`config.mk`:
```
export PLATFORM = ihp-sg13g2
export DESIGN_NAME = reg_reduce_pipe
export DESIGN_NICKNAME = d
export VERILOG_FILES = /design/src/rtl/reduce_pkg.sv /design/src/rtl/reduce_stage.sv /design/src/rtl/reg_reduce_pipe.sv
export SDC_FILE = /design/constraint.sdc
export NUM_CORES = 1
export LEC_CHECK = 0
export BUFFER_PORTS_ARGS = -buffer_cell sg13g2_buf_2
export CAP_MARGIN = 20
export CELL_PAD_IN_SITES_DETAIL_PLACEMENT = 1
export CELL_PAD_IN_SITES_GLOBAL_PLACEMENT = 1
export CORE_AREA = 35 35 98 101
export DETAILED_ROUTE_END_ITERATION = 8
export DIE_AREA = 0 0 133 136
export GPL_TIMING_DRIVEN = 0
export HOLD_SLACK_MARGIN = 0.06
export PLACE_DENSITY = 0.46
export SYNTH_ARGS = -nofsm -noshare
export SYNTH_HDL_FRONTEND = slang
export SYNTH_SLANG_ARGS = --single-unit
```
`constraint.sdc`:
```
create_clock -name CLK1 -period 1.6 [get_ports CLK1]
set_input_delay 0.08 -clock CLK1 [delete_from_list [all_inputs] [get_ports CLK1]]
set_output_delay 0.08 -clock CLK1 [all_outputs]
set_load 0.05 [all_outputs]
```
`src/rtl/reduce_pkg.sv`:
```
// reduce_pkg: shared definitions for the reg_reduce_pipe capture/reduce slice.
//   MODE_*         reduction mode encodings carried alongside each beat
//   MODE_W         width of the mode field
//   MAX_N          largest channel count a single reduction column supports
//   reduce_lanes() reduces one bit position across the channels
//   dual_mode()    AND<->OR swap applied to the complement-side reduction
package reduce_pkg;

  localparam int MODE_W = 2;

  localparam logic [MODE_W-1:0] MODE_AND  = 2'b00;
  localparam logic [MODE_W-1:0] MODE_OR   = 2'b01;
  localparam logic [MODE_W-1:0] MODE_XOR  = 2'b10;
  localparam logic [MODE_W-1:0] MODE_PASS = 2'b11;

  localparam int MAX_N = 32;

  // vec[k] is channel k's bit at one bit position; only the first n
  // channels take part. Channel 0 seeds the accumulator, which is also the
  // PASS result.
  function automatic logic reduce_lanes(input logic [MAX_N-1:0] vec,
                                        input logic [MODE_W-1:0] mode,
                                        input int n);
    logic r;
    r = vec[0];
    for (int k = 1; k < MAX_N; k++) begin
      if (k < n) begin
        case (mode)
          MODE_AND: r = r & vec[k];
          MODE_OR:  r = r | vec[k];
          MODE_XOR: r = r ^ vec[k];
          default:  r = r;
        endcase
      end
    end
    return r;
  endfunction

  // The complement side uses the De Morgan dual for AND/OR so that g stays
  // the complement of f; XOR and PASS keep the same operator.
  function automatic logic [MODE_W-1:0] dual_mode(input logic [MODE_W-1:0] m);
    case (m)
      MODE_AND: return MODE_OR;
      MODE_OR:  return MODE_AND;
      default:  return m;
    endcase
  endfunction

endpackage

```
`src/rtl/reduce_stage.sv`:
```
// reduce_stage: one elastic pipeline register with valid/ready handshake.
//   CLK1, RST            clock, async active-high reset
//   in_valid/in_ready    upstream handshake
//   in_data              payload from upstream
//   out_valid/out_ready  downstream handshake
//   out_data             registered payload
// RST_VAL sets the payload reset image, so complement fields can come up
// as all ones.
module reduce_stage #(
  parameter int          PW      = 1,
  parameter logic [PW-1:0] RST_VAL = '0
) (
  input  logic          CLK1,
  input  logic          RST,
  input  logic          in_valid,
  output logic          in_ready,
  input  logic [PW-1:0] in_data,
  output logic          out_valid,
  input  logic          out_ready,
  output logic [PW-1:0] out_data
);

  // Load when empty or when the held beat leaves this cycle. Depends only
  // on local state and the downstream ready, never on in_valid.
  assign in_ready = !out_valid | out_ready;

  // Payload only moves with a real beat, so the last values stay visible
  // while the stage is empty.
  always_ff @(posedge CLK1 or posedge RST) begin
    if (RST) begin
      out_valid <= 1'b0;
      out_data  <= RST_VAL;
    end else if (in_ready) begin
      out_valid <= in_valid;
      if (in_valid) out_data <= in_data;
    end
  end

endmodule

```
`src/rtl/reg_reduce_pipe.sv`:
```
// reg_reduce_pipe: N-channel, W-bit registered capture pipe with a
// cross-channel reduction on the last stage.
//   CLK1, RST            clock, async active-high reset
//   in_valid/in_ready    input beat handshake
//   D[N*W]               channel data, channel k at D[k*W +: W]
//   mode[2]              reduction mode, captured with the beat
//   out_valid/out_ready  output beat handshake
//   Q, Q_bar             last-stage data and its registered complement
//   f, g                 per-bit reductions across channels of Q / Q_bar
// Optional build macro REDUCE_XFER_CNT_EN adds xfer_cnt[15:0], a wrapping
// count of output handshakes.
module reg_reduce_pipe
  import reduce_pkg::*;
#(
  parameter int N     = 2,
  parameter int W     = 1,
  parameter int DEPTH = 1
) (
  input  logic           CLK1,
  input  logic           RST,
  input  logic           in_valid,
  output logic           in_ready,
  input  logic [N*W-1:0] D,
  input  logic [1:0]     mode,
  output logic           out_valid,
  input  logic           out_ready,
  output logic [N*W-1:0] Q,
  output logic [N*W-1:0] Q_bar,
  output logic [W-1:0]   f,
  output logic [W-1:0]   g
`ifdef REDUCE_XFER_CNT_EN
  ,
  output logic [15:0]    xfer_cnt
`endif
);

  localparam int NW = N * W;
  localparam int PW = MODE_W + 2 * NW;
  // Payload is {mode, data_bar, data}; data_bar resets to ones to match Q=0.
  localparam logic [PW-1:0] RST_PLD = {{MODE_W{1'b0}}, {NW{1'b1}}, {NW{1'b0}}};

  logic [DEPTH:0]         vld_pipe;
  logic [DEPTH:0]         rdy_pipe;
  logic [DEPTH:0][PW-1:0] pld_pipe;
  logic [MODE_W-1:0]      q_mode;

  // Complement is taken at capture and carried, not rebuilt from Q.
  assign vld_pipe[0]     = in_valid;
  assign in_ready        = rdy_pipe[0];
  assign pld_pipe[0]     = {mode, ~D, D};
  assign rdy_pipe[DEPTH] = out_ready;

  for (genvar gi = 0; gi < DEPTH; gi++) begin : g_stg
    reduce_stage #(.PW(PW), .RST_VAL(RST_PLD)) u_stg (
      .CLK1      (CLK1),
      .RST       (RST),
      .in_valid  (vld_pipe[gi]),
      .in_ready  (rdy_pipe[gi]),
      .in_data   (pld_pipe[gi]),
      .out_valid (vld_pipe[gi+1]),
      .out_ready (rdy_pipe[gi+1]),
      .out_data  (pld_pipe[gi+1])
    );
  end

  assign out_valid = vld_pipe[DEPTH];
  assign Q         = pld_pipe[DEPTH][NW-1:0];
  assign Q_bar     = pld_pipe[DEPTH][2*NW-1:NW];
  assign q_mode    = pld_pipe[DEPTH][PW-1:2*NW];

  // Gather each bit position into a channel column, zero-padded to MAX_N,
  // and reduce it. Padding never takes part since reduce_lanes stops at N.
  logic [W-1:0][MAX_N-1:0] q_col;
  logic [W-1:0][MAX_N-1:0] qb_col;

  for (genvar b = 0; b < W; b++) begin : g_bit
    for (genvar k = 0; k < MAX_N; k++) begin : g_ch
      if (k < N) begin : g_use
        assign q_col[b][k]  = Q[k*W+b];
        assign qb_col[b][k] = Q_bar[k*W+b];
      end else begin : g_pad
        assign q_col[b][k]  = 1'b0;
        assign qb_col[b][k] = 1'b0;
      end
    end
    assign f[b] = reduce_lanes(q_col[b], q_mode, N);
    assign g[b] = reduce_lanes(qb_col[b], dual_mode(q_mode), N);
  end

`ifdef REDUCE_XFER_CNT_EN
  always_ff @(posedge CLK1 or posedge RST) begin
    if (RST) xfer_cnt <= '0;
    else if (out_valid & out_ready) xfer_cnt <= xfer_cnt + 16'd1;
  end
`endif

endmodule

```
==> results of run 1 <==
==> layout make-up <==
class / count / area [µm²]
Sequential cell: 7 / 343
Multi-Input combinational cell: 19 / 240
Fill cell: 296 / 3000
Timing Repair Buffer: 15 / 136
Clock buffer: 3 / 27.2
Inverter: 4 / 21.8
Buffer: 4 / 29.0
Clock inverter: 1 / 5.44
==> kinds of logic after synthesis <==
| kind of cell | after synthesis | share of synthesized area, % |
|---|---|---|
| AOI/OAI and AO/OA | 3 | 5.16 |
| buffers and inverters | 8 | 8.02 |
| DFF | 7 | 54.2 |
| muxes | 6 | 17.2 |
| and+or+nand+nor | 10 | 15.5 |
==> sequential cells by signal (all words and copies together), names as in the netlist <==
register               flops
g_stg.u_stg.out_valid      1
g_stg.u_stg.out_data       6
==> power by group <==
| group | internal, mW | switching [mW] |
|---|---|---|
| Sequential | 0.260 | 0.0137 |
| Combinational | 0.0479 | 0.0837 |
| Clock | 0.0388 | 0.0395 |
| Total | 0.346 | 0.137 |
==> routing by layer <==
metal / vias to the layer above / share of wire (%) / wire length (µm)
Metal4: 0 / 0 / 0
Metal3: 0 / 47 / 727
Metal5: - / 0 / 0
Metal1: 154 / - / -
Metal2: 111 / 53 / 813
==> final timing paths <==
| path | endpoint | depth (start not counted) |
|---|---|---|
| setup / recovery | f | 4 |
| hold / removal | g_stg[0].u_stg.out_valid | 2 |
| setup reg to reg | g_stg[0].u_stg.out_data[5] | 3 |
| hold reg to reg | g_stg[0].u_stg.out_valid | 2 |
| max in group asynchronous | g_stg[0].u_stg.out_data[5] | 2 |
| min in group asynchronous | g_stg[0].u_stg.out_data[3] | 2 |
==> synth_stat cells (all sizes together) <==
library cell	number
dfrbpq	7
mux2	6
buf	4
inv	4
nand2b	3
nand2	2
nor2	2
nor3	2
a21oi	1
a221oi	1
and4	1
o21ai	1
==> per-stage QoR <==
stage               util (%)  hold slack (ns)
floorplan                  -            0.177
global placement        20.2            0.256
global route            21.1           0.0903
detailed placement      20.2            0.255
finish                  21.1           0.0973
CTS                     21.1           0.0918
==> summary.md, run 1 <==
| Metric | Value |
|---|---|
| Post-synth top area cell | dfrbpq_1 |
| Post-DP HPWL | 1330 µm |
| Seq cells post-synth | 7 |
| Final ANT Viol Nets | 0 |
| RSZ-0062 raised after global routing | false |
| Post-placement cell area | 769 µm² |
| Worst setup margin | 0.664 ns |
| Core ar. | 3800 µm² |
| H-tree Lvls | 1 |
| Vias | 265 |
| Final min period | 0.936 ns |
| Critical path arrival | 0.86 ns |
| Most frequent cells in the layout | buf_2, dfrbpq_1, mux2_1, inv_1, buf_1 |
| Leakage | 185 nW |
| Startpoint types | register |
| Setup Crit Path Kind | register to output port |
| CTS Hold Bufs | 0 |
| Initial Util | 16.7% |
| Post-Syn Nets | 42 |
| RR Startpoint | g_stg[0].u_stg.out_valid |
| Total grt overflow | 0 |
| Sequential share of the synthesized area | 54.2% |
| GPL Wtd Cong | 0.482 |
| Tapcell Cnt | 0 |
| Site row count | 16 |
| Max-Slew Margin vs Limit | 92.4% |
| Synth area leaders | dfrbpq_1, mux2_1, buf_1 |
| Max Clock Skew | 0.00181 ns |
| Vias in the first global route | 306 |
| Post-Route WL | 1540 µm |
| Area added between synthesis and finish | 26.6% |
| Clock buffer count from CTS | 3 |
| Setup crit end kind | output port |
| Clk buf depth | 2 |
| Total GRT Usage | 1.22% |
| Mapped Area | 633 µm² |
| Metal2 Use GR | 2.97% |
| Layer with the highest usage | Metal2 |
| Antenna cells | 0 |
| Worst Hold Class | input port to register |
| Sinks on Clock Net | 7 |
| CP delay by family, top | flip-flops |
| Synth top area share | 54.2% |
| Flop2flop setup slack | 0.95 ns |
| Critical path required time | 1.52 ns |
| Crit-path cells | nand2b_1, o21ai_1, a221oi_1, buf_2 |
| Hold_sp | in_valid |
| Initial DRC Count | 1 |
| Routing usage on Metal3 | 2.01% |
| Max-fanout violation count | 0 |
| Router iterations before antenna repair | 2 |
| Final setup viols | 0 |
| Metal4 Usage GRT | 0% |
| Clk root buf | buf_2 |
| Global-route wire length before repair | 2180 µm |
| Max Cap Viol | 0 |
| Post-Synthesis Cells | 34 |
| Most common cell after layout, fill and taps aside | buf_2 |
| Drt wl/cell | 29.1 µm |
| Finished Layout Cells | 53 |
| CTS resizes | 0 |
| Period utilization | 58.5% |
| NumNets Final | 62 |
| Setup_tns | 0 ns |
| Final Hold Fails | 0 |
| Setup WS pre-CTS | 0.830 ns |
| Crit path buf inv count | 1 |
| Mean post-synth cell area | 18.6 µm² |
| Clock latency on the worst-skew pair | 0.15 ns |
| Final-report max-slew violation count | 0 |
| Ports | 16 |
| Post-CTS Setup Bufs | 0 |
| Die X | 133 µm |
| Slowest stage delay, CP | 0.23 ns |
| Worst vdd ir | 0.00195 V |
| Distinct cells, synth | 14 |
| Initial antenna violation count | 0 |
| Pin count of the biggest net entering global routing | 8 |
| IO Port Bufs | 15 |
| Placed instance count | 49 |
| Worst-Margin Slew | 0.189 ns |
| Max Freq | 1070 MHz |
| Die area | 18100 µm² |
| Drt drc | 0 |
| Tot Pwr | 0.484 mW |
| CP max FO | 5 |
| Layout cell share with drive strength beyond 1 | 37.7% |
| CTS tree | done |
| Status | completed |
| Post-DR vias/cell | 5.00 |
| Yosys Warn Count | 1 |
| Critical Path Source | g_stg[0].u_stg.out_data[0] |
| Die Y | 136 µm |
| Pwr/cell area | 603 nW/µm² |
| CP max-delay cell | dfrbpq_1 |
| Fin area | 802 µm² |
| Worst-path clk slew | 0.05 ns |
Power figures use the tool's default switching activity.
==> run 2, diff against run 1 <==
--- a/config.mk
+++ b/config.mk
@@ -14,7 +14,7 @@
 export DIE_AREA = 0 0 133 136
 export GPL_TIMING_DRIVEN = 0
 export HOLD_SLACK_MARGIN = 0.06
-export PLACE_DENSITY = 0.46
+export PLACE_DENSITY = 0.48
 export SYNTH_ARGS = -nofsm -noshare
 export SYNTH_HDL_FRONTEND = slang
 export SYNTH_SLANG_ARGS = --single-unit
==> constraint.sdc (replaced) <==
create_clock -name CLK1 -period 0.86 [get_ports CLK1]
set_input_delay 0.043 -clock CLK1 [delete_from_list [all_inputs] [get_ports CLK1]]
set_output_delay 0.043 -clock CLK1 [all_outputs]
set_load 0.05 [all_outputs]
==> run 2 against run 1 <==
Against the previous run:
- combinational power up 120%
- clock power up 89%
- total power up 96%
- first-iteration DRC count unchanged
- sequential share of layout area down 2.7 points
- critical path depth unchanged
- sequential cell count unchanged
- cell count up 5.7%
- die area unchanged
- register-to-register slack worse by 0.73 ns
- non-clock buffer count up 3
- wire length up 4.8%
==> summary.md, run 2 (synthesized netlist as in run 1, its figures left out) <==
| Metric | Value |
|---|---|
| GPL Wtd Cong | 0.484 (+0.27%) |
| Routed length on Metal2 | 887 µm (+9.1%) |
| Final ANT Viol Nets | 0 (unchanged) |
| Fin area | 875 µm² (+9.0%) |
| CTS tree | done |
| Setup_tns | 0 ns (unchanged) |
| Initial antenna violation count | 0 (unchanged) |
| Total grt overflow | 0 (unchanged) |
| Max Freq | 1200 MHz |
| Final Hold Fails | 0 (unchanged) |
| Biggest regs | g_stg.u_stg.out_data x6, g_stg.u_stg.out_valid x1 |
| Wire length on Metal3 | 726 µm (-0.14%) |
| Comb pwr share | 30.2% (+3.0 points) |
| Global-route wire length before repair | 2210 µm (+1.3%) |
| Core Util, Final | 23.0% (+1.9 points) |
| Flop2flop setup slack | 0.22 ns (-0.73 ns) |
| Seq pwr share | 54.1% (-2.5 points) |
| Clock latency on the worst-skew pair | 0.15 ns (about the same) |
| Final setup viols | 0 (unchanged) |
| Placed instance count | 49 (unchanged) |
| Critical path arrival | 0.79 ns (-0.07 ns) |
| Status | completed |
| Switch Pwr | 0.265 mW (+93%) |
| Worst-path clk slew | 0.05 ns (about the same) |
| Worst vdd ir | 0.00201 V (+3.1%) |
| Critical path required time | 0.82 ns (-0.70 ns) |
| Setup crit end kind | output port |
| Post-Route WL | 1610 µm (+4.8%) |
| H-tree Lvls | 1 (unchanged) |
| Crit path capture | f |
| Tot Pwr | 0.946 mW (+96%) |
| Period utilization | 97.1% |
| Die Y | 136 µm (unchanged) |
| Sinks on Clock Net | 7 (unchanged) |
| Worst r2r dst | g_stg[0].u_stg.out_data[2] |
| Initial Util | 16.7% (unchanged) |
| Setup Crit Path Kind | register to output port |
| Pwr/cell area | 1080 nW/µm² (+79%) |
| Leakage | 182 nW (-1.8%) |
| Clk root buf | buf_2 |
| Max-fanout violation count | 0 (unchanged) |
| Post-DR vias/cell | 4.95 (-1.1%) |
| IO Port Bufs | 15 (unchanged) |
| Pin count of the biggest net entering global routing | 8 (unchanged) |
| Hold slack | 0.0806 ns (-0.0167 ns) |
| Antenna cells | 0 (unchanged) |
| Max Cap Viol | 0 (unchanged) |
| Max-Slew Margin vs Limit | 92.7% (+0.21 points) |
| CP max FO | 4 (-1) |
| Core ar. | 3800 µm² (unchanged) |
| Layout cell share with drive strength beyond 1 | 46.4% (+8.7 points) |
| Critical Path Source | g_stg[0].u_stg.out_data[0] |
| Finished Layout Cells | 56 (+5.7%) |
| Final min period | 0.835 ns |
| Initial DRC Count | 1 (unchanged) |
| Post-placement cell area | 780 µm² (+1.4%) |
| Drt wl/cell | 28.8 µm (-0.81%) |
| Most common cell after layout, fill and taps aside | buf_2 |
| Startpoint types | register |
| NumNets Final | 65 (+4.8%) |
| Vias | 277 (+4.5%) |
| Max Clock Skew | 0.00213 ns (+0.000315 ns) |
| Router iterations before antenna repair | 2 (unchanged) |
| Worst reg2reg path depth | 3 (unchanged) |
| Site row count | 16 (unchanged) |
| Die area | 18100 µm² (unchanged) |
| Clock buffer count from CTS | 3 (unchanged) |
| Worst-Margin Slew | 0.184 ns (-0.00517 ns) |
| Die X | 133 µm (unchanged) |
| Metal4 wire length | 0 µm (unchanged) |
| Ports | 16 (unchanged) |
| RR Startpoint | g_stg[0].u_stg.out_valid |
| P_int | 0.681 mW (+97%) |
| Area added between synthesis and finish | 38.1% |
| Max reg flops | 6 (unchanged) |
| Drt drc | 0 (unchanged) |
| RSZ-0062 raised after global routing | true |
| Setup WS pre-CTS | 0.174 ns (-0.656 ns) |
| Most frequent cells in the layout | buf_2, mux2_1, buf_1, inv_1, dfrbpq_2 |
| Clk buf depth | 2 (unchanged) |
| Clk network pwr share | 15.7% (-0.5 points) |
| Total GRT Usage | 1.23% (+0.011 points) |
| Largest Register | g_stg.u_stg.out_data |
| Tapcell Cnt | 0 (unchanged) |
| Final-report max-slew violation count | 0 (unchanged) |
| Switching share of power | 28.0% (-0.33 points) |
| Worst setup margin | 0.0251 ns (-0.639 ns) |
| Worst Hold Class | input port to register |
| Vias in the first global route | 306 (unchanged) |
==> run 2: cell types whose count changed in the layout (fill, tap and decap cells not counted), moves of 2 or more <==
cell	delta
dfrbpq_1	-4
dfrbpq_2	+4
buf_1	+2
buf_2	-2
nor3_1	-2
nor3_2	+2
==> run 2: final cells by class <==
| cell class | instances | area (µm²) |
|---|---|---|
| inverters | 4 | 21.8 |
| multi-input cells | 19 | 254 |
| plain buffers | 4 | 29.0 |
| repair buffers | 18 | 187 |
| clock inverters | 1 | 5.44 |
| flip-flops and latches | 7 | 350 |
| fillers | 294 | 2930 |
| clock buffers | 3 | 27.2 |
==> run 2: routing by layer <==
metal   global-route usage (%)  vias to the layer above  part of all wire (%)
Metal5                       0                        -                     0
Metal1                       -                      160                     -
Metal4                       0                        0                     0
Metal3                    1.93                        0                    45
Metal2                    3.12                      117                    55
==> run 2: power by group through the flow <==
stage               Combinational (mW)  Clock [mW]  Sequential (mW)
finish                           0.286       0.148            0.512
global route                     0.308       0.166            0.516
CTS                              0.274       0.152            0.510
detailed placement               0.254           0            0.517
global placement                 0.253           0            0.516
floorplan                        0.177           0            0.513
==> run 2: worst max-delay path, cell delays in order (launching register included) <==
cell and delay (ns):
dfrbpq_2 0.20, nand2b_1 0.07, o21ai_1 0.05, a221oi_1 0.15
buf_4 0.17
==> run 2: how the worst min path moves through the flow <==
stage,cells after the start,endpoint,startpoint,slack [ns]
after floorplan,1,g_stg[0].u_stg.out_valid,in_valid,0.14
after global placement,2,g_stg[0].u_stg.out_valid,in_valid,0.22
after detailed placement,2,g_stg[0].u_stg.out_valid,in_valid,0.22
after CTS,2,g_stg[0].u_stg.out_data[5],mode[1],0.08
after global routing,2,g_stg[0].u_stg.out_data[5],mode[1],0.07
final,2,g_stg[0].u_stg.out_data[4],mode[0],0.08
==> run 2: repair_timing <==
action,in CTS,in global routing
hold buffers,1,0
setup buffers,2,0
resized for setup,2,4
endpoints found under the hold margin,1,0
endpoints found under the setup margin,1,2
pin swaps,1,1
==> run 3, diff against run 2 <==
--- a/config.mk
+++ b/config.mk
@@ -15,6 +15,8 @@
 export GPL_TIMING_DRIVEN = 0
 export HOLD_SLACK_MARGIN = 0.06
 export PLACE_DENSITY = 0.48
+export REMOVE_ABC_BUFFERS = 1
+export SKIP_LAST_GASP = 1
 export SYNTH_ARGS = -nofsm -noshare
 export SYNTH_HDL_FRONTEND = slang
 export SYNTH_SLANG_ARGS = --single-unit
==> run 3 against run 2 <==
Against the previous run:
- maximum frequency down 0.77%
- largest power group unchanged
- cell area down 2.9%
- sequential share of layout area up 0.98 points
- sequential cell count unchanged
- worst setup slack worse by 0.0065 ns
- via count down 6.5%
- die area unchanged
- clock skew about the same
- cell count down 1.8%
==> summary.md, run 3 (synthesized netlist as in run 1, its figures left out) <==
| Metric | Value |
|---|---|
| Worst-path clk slew | 0.04 ns (about the same) |
| Site row count | 16 (unchanged) |
| Die X | 133 µm (unchanged) |
| Max-Slew Margin vs Limit | 93.0% (+0.30 points) |
| CTS tree | done |
| Critical path arrival | 0.80 ns (about the same) |
| Worst reg2reg path depth | 3 (unchanged) |
| Max Cap Viol | 0 (unchanged) |
| Placed instance count | 45 (-8.2%) |
| Tot Pwr | 0.920 mW (-2.8%) |
| Global-route wire length before repair | 2110 µm (-4.6%) |
| Final ANT Viol Nets | 0 (unchanged) |
| Initial Util | 16.7% (unchanged) |
| Status | completed |
| Clock latency on the worst-skew pair | 0.15 ns (about the same) |
| GPL Wtd Cong | 0.509 (+5.4%) |
| Setup crit end kind | output port |
| Core ar. | 3800 µm² (unchanged) |
| Pin count of the biggest net entering global routing | 8 (unchanged) |
| Antenna cells | 0 (unchanged) |
| Wire length on Metal3 | 796 µm (+9.6%) |
| Clk root buf | buf_2 |
| Max Freq | 1190 MHz (-0.77%) |
| Ports | 16 (unchanged) |
| NumNets Final | 64 (-1.5%) |
| Clk buf depth | 2 (unchanged) |
| Final Hold Fails | 0 (unchanged) |
| Leakage | 182 nW (-0.11%) |
| Area added between synthesis and finish | 34.1% |
| Initial antenna violation count | 0 (unchanged) |
| Finished Layout Cells | 55 (-1.8%) |
| Sinks on Clock Net | 7 (unchanged) |
| Routed length on Metal2 | 699 µm (-21%) |
| Worst setup margin | 0.0186 ns (-0.00646 ns) |
| H-tree Lvls | 1 (unchanged) |
| Biggest regs | g_stg.u_stg.out_data x6, g_stg.u_stg.out_valid x1 |
| Setup Crit Path Kind | register to output port |
| Final setup viols | 0 (unchanged) |
| Die area | 18100 µm² (unchanged) |
| Pwr/cell area | 1080 nW/µm² (+0.13%) |
| Max Clock Skew | 0.00212 ns (-0.00000995 ns) |
| Initial DRC Count | 6 (+5) |
| Most common cell after layout, fill and taps aside | buf_2 |
| FF+latch area | 348 µm² (-0.52%) |
| Multi-input logic area | 247 µm² (-2.9%) |
| Max reg flops | 6 (unchanged) |
| Total grt overflow | 0 (unchanged) |
| Total GRT Usage | 1.21% (-0.022 points) |
| Router iterations before antenna repair | 2 (unchanged) |
| Max-fanout violation count | 0 (unchanged) |
| Worst vdd ir | 0.00462 V (+130%) |
| Startpoint types | register |
| Filler cell count | 295 (+0.34%) |
| RSZ-0062 raised after global routing | true |
| Post-DR vias/cell | 4.71 (-4.8%) |
| Post-Route WL | 1500 µm (-7.3%) |
| Metal4 wire length | 0 µm (unchanged) |
| Critical path required time | 0.82 ns (about the same) |
| Vias in the first global route | 279 (-8.8%) |
| Worst Hold Class | input port to register |
| Final min period | 0.841 ns (+0.00646 ns) |
| Post-DP HPWL | 1300 µm |
| Hold slack | 0.0830 ns (+0.00241 ns) |
| Period utilization | 97.8% (+0.75 points) |
| Vias | 259 (-6.5%) |
| Worst-Margin Slew | 0.177 ns (-0.00745 ns) |
| DR top layer | Metal3 |
| CP max FO | 4 (unchanged) |
| Die Y | 136 µm (unchanged) |
| Final-report max-slew violation count | 0 (unchanged) |
| Core Util, Final | 22.3% (-0.67 points) |
| Clock buffer count from CTS | 3 (unchanged) |
| Largest Register | g_stg.u_stg.out_data |
| Tapcell Cnt | 0 (unchanged) |
| Layout cell share with drive strength beyond 1 | 43.6% (-2.8 points) |
| Setup WS pre-CTS | 0.120 ns (-0.0536 ns) |
| Most frequent cells in the layout | buf_2, mux2_1, inv_1, buf_1, dfrbpq_1 |
| WHS Path Cells | 2 (unchanged) |
| Drt drc | 0 (unchanged) |
| IO Port Bufs | 15 (unchanged) |
| Drt wl/cell | 27.2 µm (-5.6%) |
-- run 3: cell types whose count changed in the layout (fill, tap and decap cells not counted) --
cell and delta:
buf_1 -1, buf_4 +1, buf_8 -1, dfrbpq_1 +1
dfrbpq_2 -1, nor3_1 +1, nor3_2 -1
-- run 3: timing repair --
item / CTS / global route
pin swaps: 1 / 1
hold endpoints to repair: 1 / 0
gates cloned: 0 / 0
hold buffers: 1 / 0
gates resized for setup: 5 / 1
setup endpoints to repair: 2 / 2
setup buffers: 0 / 5
-- run 3: worst paths after layout --
path                                       startpoint                          to  slack (ns)
min in group asynchronous                         RST  g_stg[0].u_stg.out_data[4]        0.23
setup / recovery           g_stg[0].u_stg.out_data[0]                           f        0.02
setup reg to reg             g_stg[0].u_stg.out_valid  g_stg[0].u_stg.out_data[1]        0.20
max in group asynchronous                         RST  g_stg[0].u_stg.out_data[3]        0.60
hold reg to reg            g_stg[0].u_stg.out_data[3]  g_stg[0].u_stg.out_data[3]        0.32
hold / removal                                mode[0]  g_stg[0].u_stg.out_data[4]        0.08
-- run 3: through the flow --
| stage | area [µm²] | TNS (ns) |
|---|---|---|
| after floorplan | 604 | -1.21 |
| after global placement | 740 | 0 |
| after detailed placement | 740 | 0 |
| after CTS | 806 | -0.0141 |
| after global routing | 849 | -0.0443 |
| final | 849 | 0 |
-- run 3: area by class of cell --
| class | count | area share [%] |
|---|---|---|
| inverter | 4 | 2.56 |
| multi-input combinational | 19 | 29.1 |
| clock buffer | 3 | 3.21 |
| timing repair buffer | 21 | 23.5 |
| sequential | 7 | 41.0 |
| clock inverter | 1 | 0.641 |
-- run 3: where the power goes --
group	total, mW	internal [mW]	switching [mW]
combinational	0.269	0.106	0.163
clock	0.142	0.0721	0.0694
sequential	0.509	0.489	0.0207
total	0.920	0.667	0.253
-- run 3: routing by layer --
metal,track usage (%),vias to the layer above
Metal4,0,0
Metal1,-,158
Metal2,2.43,101
Metal3,2.38,0
Metal5,0,-
-- run 3: worst max-delay path, stage by stage (launching register included) --
cell      delay [ns]
dfrbpq_2        0.20
nand2b_1        0.07
o21ai_1         0.05
a221oi_1        0.17
buf_4           0.17
